### src/rtl/crc_stream.sv
// Serial MSB-first CRC engine with generate and check modes.
// Check mode runs the appended checksum through the register and flags a non-zero residue.
module crc_stream #(
  parameter int               CRC_W = 15,
  parameter logic [CRC_W-1:0] POLY  = 15'h4599,
  parameter logic [CRC_W-1:0] INIT  = '0,
  parameter int               CNT_W = 7
) (
  input  logic             clk,
  input  logic             rst_n,
  input  logic             start,
  input  logic             mode,
  input  logic             abort,
  input  logic             bit_in,
  input  logic             bit_valid,
  input  logic             bit_last,
  output logic             busy,
  output logic [CRC_W-1:0] crc_out,
  output logic             done,
  output logic             crc_err,
  output logic [CNT_W-1:0] bit_count
);

  localparam int              CHK_W    = $clog2(CRC_W + 1);
  localparam logic [CHK_W-1:0] CHK_LAST = CHK_W'(CRC_W - 1);

  typedef enum logic [1:0] {IDLE, DATA, CHKSUM, DONE} state_t;

  state_t           state_reg;
  logic [CRC_W-1:0] crc_reg;
  logic [CRC_W-1:0] crc_next;
  logic [CNT_W-1:0] cnt_reg;
  logic [CHK_W-1:0] chk_reg;
  logic             mode_reg;
  logic             done_reg;
  logic             err_reg;

  // One LFSR step for the bit currently presented on bit_in.
  always_comb begin
    crc_next = {crc_reg[CRC_W-2:0], 1'b0};
    if (bit_in ^ crc_reg[CRC_W-1]) begin
      crc_next = crc_next ^ POLY;
    end
  end

  always_ff @(posedge clk or negedge rst_n) begin
    if (!rst_n) begin
      state_reg <= IDLE;
      crc_reg   <= INIT;
      cnt_reg   <= '0;
      chk_reg   <= '0;
      mode_reg  <= 1'b0;
      done_reg  <= 1'b0;
      err_reg   <= 1'b0;
    end else begin
      done_reg <= 1'b0;
      case (state_reg)
        IDLE: begin
          if (start && !abort) begin
            crc_reg   <= INIT;
            cnt_reg   <= '0;
            mode_reg  <= mode;
            err_reg   <= 1'b0;
            state_reg <= DATA;
          end
        end
        DATA: begin
          if (abort) begin
            state_reg <= IDLE;
          end else if (bit_valid) begin
            crc_reg <= crc_next;
            if (cnt_reg != '1) begin
              cnt_reg <= cnt_reg + 1'b1;
            end
            if (bit_last) begin
              if (mode_reg) begin
                chk_reg   <= '0;
                state_reg <= CHKSUM;
              end else begin
                err_reg   <= 1'b0;
                done_reg  <= 1'b1;
                state_reg <= DONE;
              end
            end
          end
        end
        CHKSUM: begin
          if (abort) begin
            state_reg <= IDLE;
          end else if (bit_valid) begin
            crc_reg <= crc_next;
            // The error flag is resolved from the residue left by the final checksum bit.
            if (chk_reg == CHK_LAST) begin
              err_reg   <= (crc_next != '0);
              done_reg  <= 1'b1;
              state_reg <= DONE;
            end else begin
              chk_reg <= chk_reg + 1'b1;
            end
          end
        end
        DONE: begin
          state_reg <= IDLE;
        end
        default: begin
          state_reg <= IDLE;
        end
      endcase
    end
  end

  assign busy      = (state_reg == DATA) || (state_reg == CHKSUM);
  assign crc_out   = crc_reg;
  assign done      = done_reg;
  assign crc_err   = err_reg;
  assign bit_count = cnt_reg;

endmodule
### config.mk
export PLATFORM = ihp-sg13g2
export DESIGN_NAME = crc_stream
export DESIGN_NICKNAME = d
export VERILOG_FILES = /design/src/rtl/crc_stream.sv
export SDC_FILE = /design/constraint.sdc
export NUM_CORES = 1
export LEC_CHECK = 0
export BUFFER_PORTS_ARGS = -buffer_cell sg13g2_buf_4
export CORE_MARGIN = 30
export CORE_UTILIZATION = 45
export CTS_CLUSTER_SIZE = 6
export DETAILED_ROUTE_END_ITERATION = 10
export MAX_ROUTING_LAYER = Metal4
export PLACE_DENSITY = 0.78
export SYNTH_ARGS = -nofsm -noshare
export SYNTH_HDL_FRONTEND = slang
export SYNTH_SLANG_ARGS = --single-unit
### constraint.sdc
create_clock -name clk -period 1.2 [get_ports clk]
set_input_delay 0.06 -clock clk [delete_from_list [all_inputs] [get_ports clk]]
set_output_delay 0.06 -clock clk [all_outputs]
set_load 0.005 [all_outputs]
==> results of run 1 <==
==> metrics by stage <==
step                      instance area [µm²]  total power [mW]  hold slack [ps]  setup WS (ps)  cells
final                                    3430              3.22             32.2           67.2    214
after floorplan                          2770              2.32              113            168    161
after CTS                                3430              3.25             28.0           73.5    214
after global placement                   3280              2.71              207            155    203
after detailed placement                 3280              2.74              215           84.5    203
after global routing                     3430              3.39             10.0           7.19    214
==> power by group through the flow <==
| stage | registers [mW] | logic, mW | clock network [mW] |
|---|---|---|---|
| floorplan | 1.89 | 0.440 | 0 |
| global placement | 1.91 | 0.802 | 0 |
| detailed placement | 1.92 | 0.820 | 0 |
| CTS | 1.91 | 0.828 | 0.517 |
| global route | 1.93 | 0.901 | 0.562 |
| finish | 1.91 | 0.810 | 0.506 |
==> cell type report <==
cell class	count	area share
sequential	31	0.442
multi-input combinational	105	0.312
timing repair buffer	48	0.173
clock buffer	9	0.0381
inverter	20	0.0333
clock inverter	1	0.00159
==> worst max-delay path, delay by kind of cell, from the launching register on <==
kind            cells  cell delay, ps
flops               1             230
simple gates        3             420
compound gates      2             180
buf+inv             1             180
==> placed cells by master (no fill, tap or decap) <==
cell | synthesis | routed
nand2_1 | 12 | 12
a21oi_1 | 3 | 3
inv_4 | 1 | 1
o21ai_1 | 16 | 16
nor4_1 | 3 | 3
and4_1 | 2 | 2
nand2_2 | 1 | 1
nor2_1 | 7 | 7
a221oi_1 | 2 | 2
xnor2_1 | 7 | 7
nand3b_1 | 2 | 2
and3_1 | 1 | 1
nand4_1 | 2 | 2
a22oi_1 | 16 | 16
buf_4 | 1 | 41
dlygate4sd3_1 | 0 | 1
nor2b_1 | 3 | 3
buf_1 | 1 | 13
nand3_1 | 10 | 10
mux2_1 | 1 | 1
dfrbpq_1 | 31 | 31
and2_1 | 1 | 1
or3_1 | 1 | 1
inv_1 | 19 | 20
nand2b_1 | 8 | 8
a21oi_2 | 1 | 1
buf_2 | 2 | 2
or2_1 | 1 | 1
nor2b_2 | 2 | 2
or4_1 | 3 | 3
==> logic make-up after synthesis <==
logic type	Yosys count
buffers and inverters	25
AND/OR/NAND/NOR	59
flip-flops	31
XOR/XNOR	7
AO/OA/AOI/OAI	38
multiplexers	1
==> metal layers <==
layer,up-vias,global-route usage,part of all wire
Metal1,694,-,-
Metal2,630,0.101,0.49
Metal3,34,0.0684,0.48
Metal4,0,0,0.027
Metal5,-,-,0
==> worst paths after layout <==
path                       slack (ps)      endpoint  depth (start not counted)          from
setup / recovery                   70  bit_count[3]                          6  bit_count[1]
hold / removal                     30   crc_out[10]                          1         rst_n
setup reg to reg                   70  bit_count[3]                          6  bit_count[1]
hold reg to reg                   310  bit_count[6]                          2  bit_count[6]
max in group asynchronous         730  bit_count[3]                          3         rst_n
min in group clk                   30      mode_reg                          2          mode
==> what timing repair did <==
item / in CTS / in global routing
endpoints found under the hold margin: 1 / 0
gates resized for setup: 0 / 1
hold buffers: 1 / 0
setup endpoints to repair: 0 / 1
==> qor.yml, run 1 <==
outcome:
  status: "completed"
die:
  io_pins: 33
  tap-cell-count: 0
  die-area_um2: 19200
  fp.dieW_um: 138
  rows: 20
  start_util: 0.471
  die_y_um: 138
  coreArea_um2: 5880
grt:
  antenna_found_initial: 0
  grt_pass1_wl_um: 8730
  grt_max_degree: 9
  grt_usage: 0.0576
  grt_pass1_vias: 1354
  grt-ovfl-total: 0
sta:
  min_period_ps: 1130
  min_period_over_period: 0.944
  tightestPinTransition_ps: 248
  hold_viol_final: 0
  setup_viol: 0
  finalSetupTns_ps: 0
  maxSlewHeadroom: 0.901
  skew_ps: 4.73
  max_freq_mhz: 883
  finalMaxSlewViolations: 0
  drv_fanout: 0
  grt_setup_unrepaired: "no"
power_and_ir_drop:
  switching_share: 0.242
  ir_drop_uv: 10800
  power.density_nw_per_um2: 939
  leakage_nw: 173
  pwr-share-comb: 0.251
  intPower_mw: 2.44
  p_clk_frac: 0.157
  switchingPower_mw: 0.780
  pwr-share-seq: 0.592
placed_design:
  io_buffers: 32
  gp_routability_congestion: 0.647
  dp_hpwl_um: 4530
detailed_routing:
  antenna_left: 0
  drt_iter0_markers: 48
  wl_metal2_um: 2750
  wl_metal3_um: 2670
  first_pass_iters: 4
  wl_um: 5570
  route.metal4.wl_um: 151
  routedWlPerCell_um: 26.0
  drc_errors: 0
  viasPerCell: 6.35
  vias: 1358
logic_synthesis:
  synth-compound-area-share: 0.141
  syn_nets: 169
  yosys.area_share.xor_xnor: 0.0367
  syn_inst: 161
  synth_comb_area_leader: "simple AND/OR/NAND/NOR gates"
  synth_most_common_cell: "dfrbpq_1"
  ys.flop_type: "dfrbpq_1"
  ys_types: 30
  yosys.area_share.simple: 0.203
  yosys_warnings: 1
  syn_area_um2: 2770
  synthMuxAreaShare: 0.00656
  yosys.area.top_type: "dfrbpq_1"
  syn_area_per_cell_um2: 17.2
  ys_seq_area_frac: 0.549
  yosys.area.top_type_share: 0.549
  synth_area_leaders: "dfrbpq_1, a22oi_1, o21ai_1, inv_1, xnor2_1"
  ys_top_cells_by_count: "dfrbpq_1, inv_1, a22oi_1, o21ai_1, nand2_1"
  ys_seq_elements: 31
clock_tree:
  clk_path_buf_depth: 2
  clock_latency_ps: 220
  cts_htree_levels: 3
  path_clk_slew_ps: 40
  cts.sinks: 31
  cts_made_buffers: 9
  cts_setup_buffers: 0
  cts_tree: "built"
  clock_tree.root_cell: "buf_4"
setup_path:
  crit_path_cell_trace: "and4_1 > a221oi_1 > buf_1 > nand2_2 > or3_1 > o21ai_1"
  crit_path_end_kind: "flip-flop"
  critPathRequiredTime_ps: 1290
  crit_path_top_delay_cell: "dfrbpq_1"
  path_class: "reg -> reg"
  arrival_ps: 1230
  critPathMaxStageDelay_ps: 230
  critPathMaxFanout: 7
  crit_path_start_kind: "flip-flop"
finish:
  largest_reg_flops: 15
  ff_latch_area_um2: 1520
  multi_input_area_um2: 1070
  nNetsFinal: 223
  syn2layout_area_growth_pct: 24.1
  nFillCells: 327
  utilization: 0.584
  drive_above_1_share: 0.224
  n_antenna_cell: 0
job:
  max_cap_viol_count: 0
worst_hold_path:
  min_path_type: "in -> async"
(Power assumes the default switching activity.)
==> run 2, diff against run 1 <==
- HOLD_SLACK_MARGIN: not set -> 0.15
- REMOVE_ABC_BUFFERS: not set -> 1
==> qor.yml, run 2 (synthesis results as in run 1) <==
die:
  die-area_um2: 19200  # unchanged
  tap-cell-count: 0  # unchanged
  coreArea_um2: 5880  # unchanged
  start_util: 0.471  # unchanged
  die_y_um: 138  # unchanged
  io_pins: 33  # unchanged
  rows: 20  # unchanged
  fp.dieW_um: 138  # unchanged
sta:
  tightestPinTransition_ps: 241  # was 248 ps
  min_period_ps: 1150  # was 1130 ps
  skew_ps: 4.40  # was 4.73 ps
  drv_fanout: 0  # unchanged
  min_period_over_period: 0.956  # was 0.944
  maxSlewHeadroom: 0.904  # was 0.901
  finalMaxSlewViolations: 0  # unchanged
  max_freq_mhz: 872  # was 883 MHz
  whs_ps: 210  # was 32.2 ps
  hold_viol_final: 0  # unchanged
  finalSetupTns_ps: 0  # unchanged
  grt_setup_unrepaired: "no"  # unchanged
  setup_viol: 0  # unchanged
detailed_routing:
  routedWlPerCell_um: 26.0  # about the same
  drt_iter0_markers: 64  # was 48
  wl_metal2_um: 2850  # was 2750 µm
  antenna_left: 0  # unchanged
  viasPerCell: 6.11  # was 6.35
  wl_metal3_um: 2630  # was 2670 µm
  first_pass_iters: 4  # unchanged
  drc_errors: 0  # unchanged
  vias: 1338  # was 1358
  route.metal4.wl_um: 215  # was 151 µm
  wl_um: 5700  # was 5570 µm
clock_tree:
  clock_latency_ps: 220  # about the same
  cts.sinks: 31  # unchanged
  cts_made_buffers: 9  # unchanged
  path_clk_slew_ps: 40  # about the same
  clock_tree.root_cell: "buf_4"  # unchanged
  cts_tree: "built"  # unchanged
  cts_setup_buffers: 0  # unchanged
  clk_path_buf_depth: 2  # unchanged
  cts_htree_levels: 3  # unchanged
grt:
  grt-ovfl-total: 0  # unchanged
  grt_max_degree: 9  # unchanged
  antenna_found_initial: 0  # unchanged
  grt_pass1_wl_um: 8730  # about the same
  grt_usage: 0.0574  # was 0.0576
  grt_pass1_vias: 1353  # was 1354
setup_path:
  crit_path_start_kind: "input port"  # was flip-flop
  rr_worst_depth: 6  # unchanged
  path_class: "in -> reg"  # was reg -> reg
  crit_path_end_kind: "flip-flop"  # unchanged
  arrival_ps: 1250  # was 1230 ps
  critPathMaxFanout: 8  # was 7
  crit_start: "abort"  # was bit_count[1]
  r2r-end: "crc_out[4]"  # was bit_count[3]
  r2r_start: "state_reg[0]"  # was bit_count[1]
  crit_path_end: "crc_out[2]"  # was bit_count[3]
  critPathRequiredTime_ps: 1300  # was 1290 ps
  r2r_setup_slack_ps: 70  # about the same
finish:
  syn2layout_area_growth_pct: 26.8  # was 24.1%
  nNetsFinal: 228  # was 223
  utilization: 0.597  # was 0.584
  finalInstanceArea_um2: 3510  # was 3430 µm²
  drive_above_1_share: 0.219  # was 0.224
  largest_reg_flops: 15  # unchanged
  nFillCells: 309  # was 327
  n_antenna_cell: 0  # unchanged
  most-common-layout-cells: "buf_4, dfrbpq_1, inv_1"  # unchanged
  final_common_cell: "buf_4"  # unchanged
job:
  max_cap_viol_count: 0  # unchanged
power_and_ir_drop:
  power.density_nw_per_um2: 927  # was 939 nW/µm²
  leakage_nw: 172  # was 173 nW
  total_power_mw: 3.25  # was 3.22 mW
  ir_drop_uv: 13900  # was 10800 µV
placed_design:
  placed_cell_area_um2: 3290  # was 3280 µm²
  dp_hpwl_um: 4570  # was 4530 µm
  gp_routability_congestion: 0.643  # was 0.647
  io_buffers: 32  # unchanged
worst_hold_path:
  min_path_type: "in -> reg"  # was in -> async
outcome:
  status: "completed"  # unchanged
## run 2: changes by cell type in the layout (fill, tap and decap cells not counted), sizes merged
| cell | delta |
|---|---|
| dlygate4sd3 | +4 |
| buf | +1 |
## run 2: stage by stage
stage               instances  setup WS, ps
floorplan                 156         -16.9
global placement          204           143
detailed placement        204          63.3
CTS                       219          49.1
global route              219         0.612
finish                    219          52.9
## run 2: how the worst min path moves through the flow
stage	start	end	slack (ps)	depth (start not counted)
after global routing	start	mode_reg	210	4
final	start	bit_count[6]	210	5
after detailed placement	abort	state_reg[1]	210	2
after global placement	abort	state_reg[1]	210	2
after floorplan	abort	state_reg[1]	110	1
after CTS	start	bit_count[6]	180	5
## run 2: what timing repair did
action,CTS,global route
resized for setup,0,1
hold buffers,5,0
endpoints found under the hold margin,11,0
setup endpoints to repair,0,6
## run 2: critical path, cell delays in order
cell	delay, ps
dlygate4sd3_1	370
buf_4	90
nand2b_1	130
a21oi_2	170
nor2b_2	120
buf_2	140
a22oi_1	120
inv_1	50
## run 2: per-layer routing
metal,vias up,share of wire,track usage
Metal1,705,-,-
Metal5,-,0,-
Metal2,592,0.50,0.0985
Metal4,0,0.038,0.00163
Metal3,41,0.46,0.0689
## run 2: report_power, final
part | switching (mW) | internal (mW)
Clock | 0.231 | 0.276
Sequential | 0.173 | 1.73
Combinational | 0.394 | 0.448
Total | 0.797 | 2.45
## run 2: layout make-up
| cell class | instances | area (µm²) | share of cell area |
|---|---|---|---|
| sequential | 31 | 1520 | 0.433 |
| multi-input combinational | 105 | 1080 | 0.307 |
| timing repair buffer | 53 | 664 | 0.189 |
| clock buffer | 9 | 131 | 0.0372 |
| inverter | 20 | 114 | 0.0326 |
| clock inverter | 1 | 5.44 | 0.00155 |
==> run 3, diff against run 2 <==
- ABC_AREA: not set -> 1
==> qor.yml, run 3 <==
logic_synthesis:
  ys_seq_area_frac: 0.509  # was 0.549
  yosys.area.top_type: "dfrbpq_1"  # unchanged
  yosys_warnings: 1  # unchanged
  syn_area_um2: 2990  # was 2770 µm²
  ys_top_cells_by_count: "nand2_1, dfrbpq_1, inv_1, o21ai_1, nor2_1"  # was dfrbpq_1, inv_1, a22oi_1, o21ai_1, nand2_1
  ys_seq_elements: 31  # unchanged
  ys_types: 18  # was 30
  yosys.area.top_type_share: 0.509  # was 0.549
  synth_area_leaders: "dfrbpq_1, nand2_1, o21ai_1, inv_1, nor2_1"  # was dfrbpq_1, a22oi_1, o21ai_1, inv_1, xnor2_1
  syn_inst: 214  # was 161
  ys.flop_type: "dfrbpq_1"  # unchanged
  synth_most_common_cell: "nand2_1"  # was dfrbpq_1
  syn_area_per_cell_um2: 14.0  # was 17.2 µm²
clock_tree:
  path_clk_slew_ps: 40  # about the same
  cts_htree_levels: 3  # unchanged
  cts_made_buffers: 9  # unchanged
  cts_tree: "built"  # unchanged
  clock_latency_ps: 220  # about the same
  clock_tree.root_cell: "buf_4"  # unchanged
  clk_path_buf_depth: 2  # unchanged
  cts.sinks: 31  # unchanged
placed_design:
  place_inst: 255  # was 204
  place_ws_ps: 68.0  # was 63.3 ps
  dp_hpwl_um: 4730  # was 4570 µm
  io_buffers: 32  # unchanged
  gp_routability_congestion: 0.596  # was 0.643
sta:
  tightestPinTransition_ps: 242  # was 241 ps
  max_freq_mhz: 901  # was 872 MHz
  finalSetupTns_ps: 0  # unchanged
  grt_setup_unrepaired: "no"  # unchanged
  drv_fanout: 0  # unchanged
  finalWorstSetupSlack_ps: 90.3  # was 52.9 ps
  maxSlewHeadroom: 0.903  # was 0.904
  min_period_over_period: 0.925  # was 0.956
  min_period_ps: 1110  # was 1150 ps
  setup_viol: 0  # unchanged
  finalMaxSlewViolations: 0  # unchanged
  hold_viol_final: 0  # unchanged
  skew_ps: 4.26  # was 4.40 ps
finish:
  most-common-layout-cells: "nand2_1, buf_4, inv_1"  # was buf_4, dfrbpq_1, inv_1
  n_antenna_cell: 0  # unchanged
  final_common_cell: "nand2_1"  # was buf_4
  syn2layout_area_growth_pct: 26.6  # was 26.8%
  drive_above_1_share: 0.172  # was 0.219
  nNetsFinal: 282  # was 228
  final_cells: 273  # was 219
  nFillCells: 366  # was 309
  largest_reg_flops: 15  # unchanged
power_and_ir_drop:
  ir_drop_uv: 15100  # was 13900 µV
  power.density_nw_per_um2: 1030  # was 927 nW/µm²
  total_power_mw: 3.89  # was 3.25 mW
  leakage_nw: 187  # was 172 nW
grt:
  grt_max_degree: 9  # unchanged
  grt-ovfl-total: 0  # unchanged
  grt_pass1_wl_um: 9300  # was 8730 µm
  grt_most_used_layer: "Metal2"  # unchanged
  grtUsagemetal4: 0  # was 0.00163
  grt_pass1_vias: 1496  # was 1353
  antenna_found_initial: 0  # unchanged
  use_metal3: 0.0640  # was 0.0689
  metal2_usage: 0.112  # was 0.0985
  grt_usage: 0.0590  # was 0.0574
die:
  io_pins: 33  # unchanged
  die-area_um2: 20000  # was 19200 µm²
  coreArea_um2: 6440  # was 5880 µm²
  start_util: 0.464  # was 0.471
  tap-cell-count: 0  # unchanged
  die_y_um: 141  # was 138 µm
  rows: 21  # was 20
  fp.dieW_um: 141  # was 138 µm
setup_path:
  r2r_start: "state_reg[0]"  # unchanged
  critPathMaxFanout: 5  # was 8
  critPathRequiredTime_ps: 1300  # about the same
  arrival_ps: 1210  # was 1250 ps
  path_class: "reg -> reg"  # was in -> reg
  crit_start: "state_reg[0]"  # was abort
  crit_path_end_kind: "flip-flop"  # unchanged
  crit_path_start_kind: "flip-flop"  # was input port
worst_hold_path:
  min_path_type: "in -> reg"  # unchanged
  hold_start: "start"  # unchanged
detailed_routing:
  drt_iter0_markers: 58  # was 64
  vias: 1455  # was 1338
  antenna_left: 0  # unchanged
  first_pass_iters: 4  # unchanged
  routedWlPerCell_um: 21.7  # was 26.0 µm
  drc_errors: 0  # unchanged
  wl_um: 5910  # was 5700 µm
  viasPerCell: 5.33  # was 6.11
job:
  max_cap_viol_count: 0  # unchanged
outcome:
  status: "completed"  # unchanged
-- run 3: layer usage --
layer   wire length (µm)  share of wire
Metal2              3370           0.57
Metal3              2440           0.41
Metal4                98          0.017
Metal5                 0              0
-- run 3: kinds of logic after synthesis --
kind of cell	after synthesis	share of synthesized area
AOI/OAI and AO/OA	32	0.0972
xor gates and xnor gates	7	0.0340
buffers and inverters	33	0.0626
DFF	31	0.509
muxes	1	0.00608
and+or+nand+nor	110	0.292
-- run 3: stage by stage --
step | utilization | hold slack (ps) | area (µm²)
2_1_floorplan | - | 157 | 2970
3_3_place_gp | 0.546 | 256 | 3510
3_5_place_dp | 0.546 | 256 | 3510
4_1_cts | 0.582 | 167 | 3750
5_1_grt | 0.587 | 197 | 3780
6_report | 0.587 | 174 | 3780
-- run 3: worst max-delay path, cell delays in order, from the launching register on --
cell and delay, ps:
dfrbpq_1 220, nor2_1 130, nand3_1 140, mux2_1 140, dlygate4sd3_1 370
-- run 3: power breakdown --
group          total [mW]  switching (mW)  internal, mW
logic                1.30           0.669         0.635
registers            2.07           0.189          1.88
clock network       0.517           0.241         0.276
-- run 3: worst paths after layout --
path | to | slack, ps | cells after the start
max | mode_reg | 90 | 4
min | state_reg[1] | 170 | 5
max reg2reg | mode_reg | 90 | 4
min reg2reg | chk_reg[1] | 310 | 2
max in group asynchronous | chk_reg[2] | 480 | 3
min in group asynchronous | crc_out[6] | 420 | 2
-- run 3: area by class of cell --
class,instances,area [µm²],share of cell area
timing repair buffer,51,673,0.178
multi-input combinational,150,1280,0.340
inverter,31,169,0.0446
sequential,31,1520,0.402
clock inverter,1,5.44,0.00144
clock buffer,9,131,0.0345
-- run 3: repair_timing --
item / in CTS / in global routing
hold buffers: 6 / 0
gates resized for setup: 0 / 1
hold endpoints to repair: 7 / 0
setup buffers: 0 / 2
endpoints found under the setup margin: 0 / 6
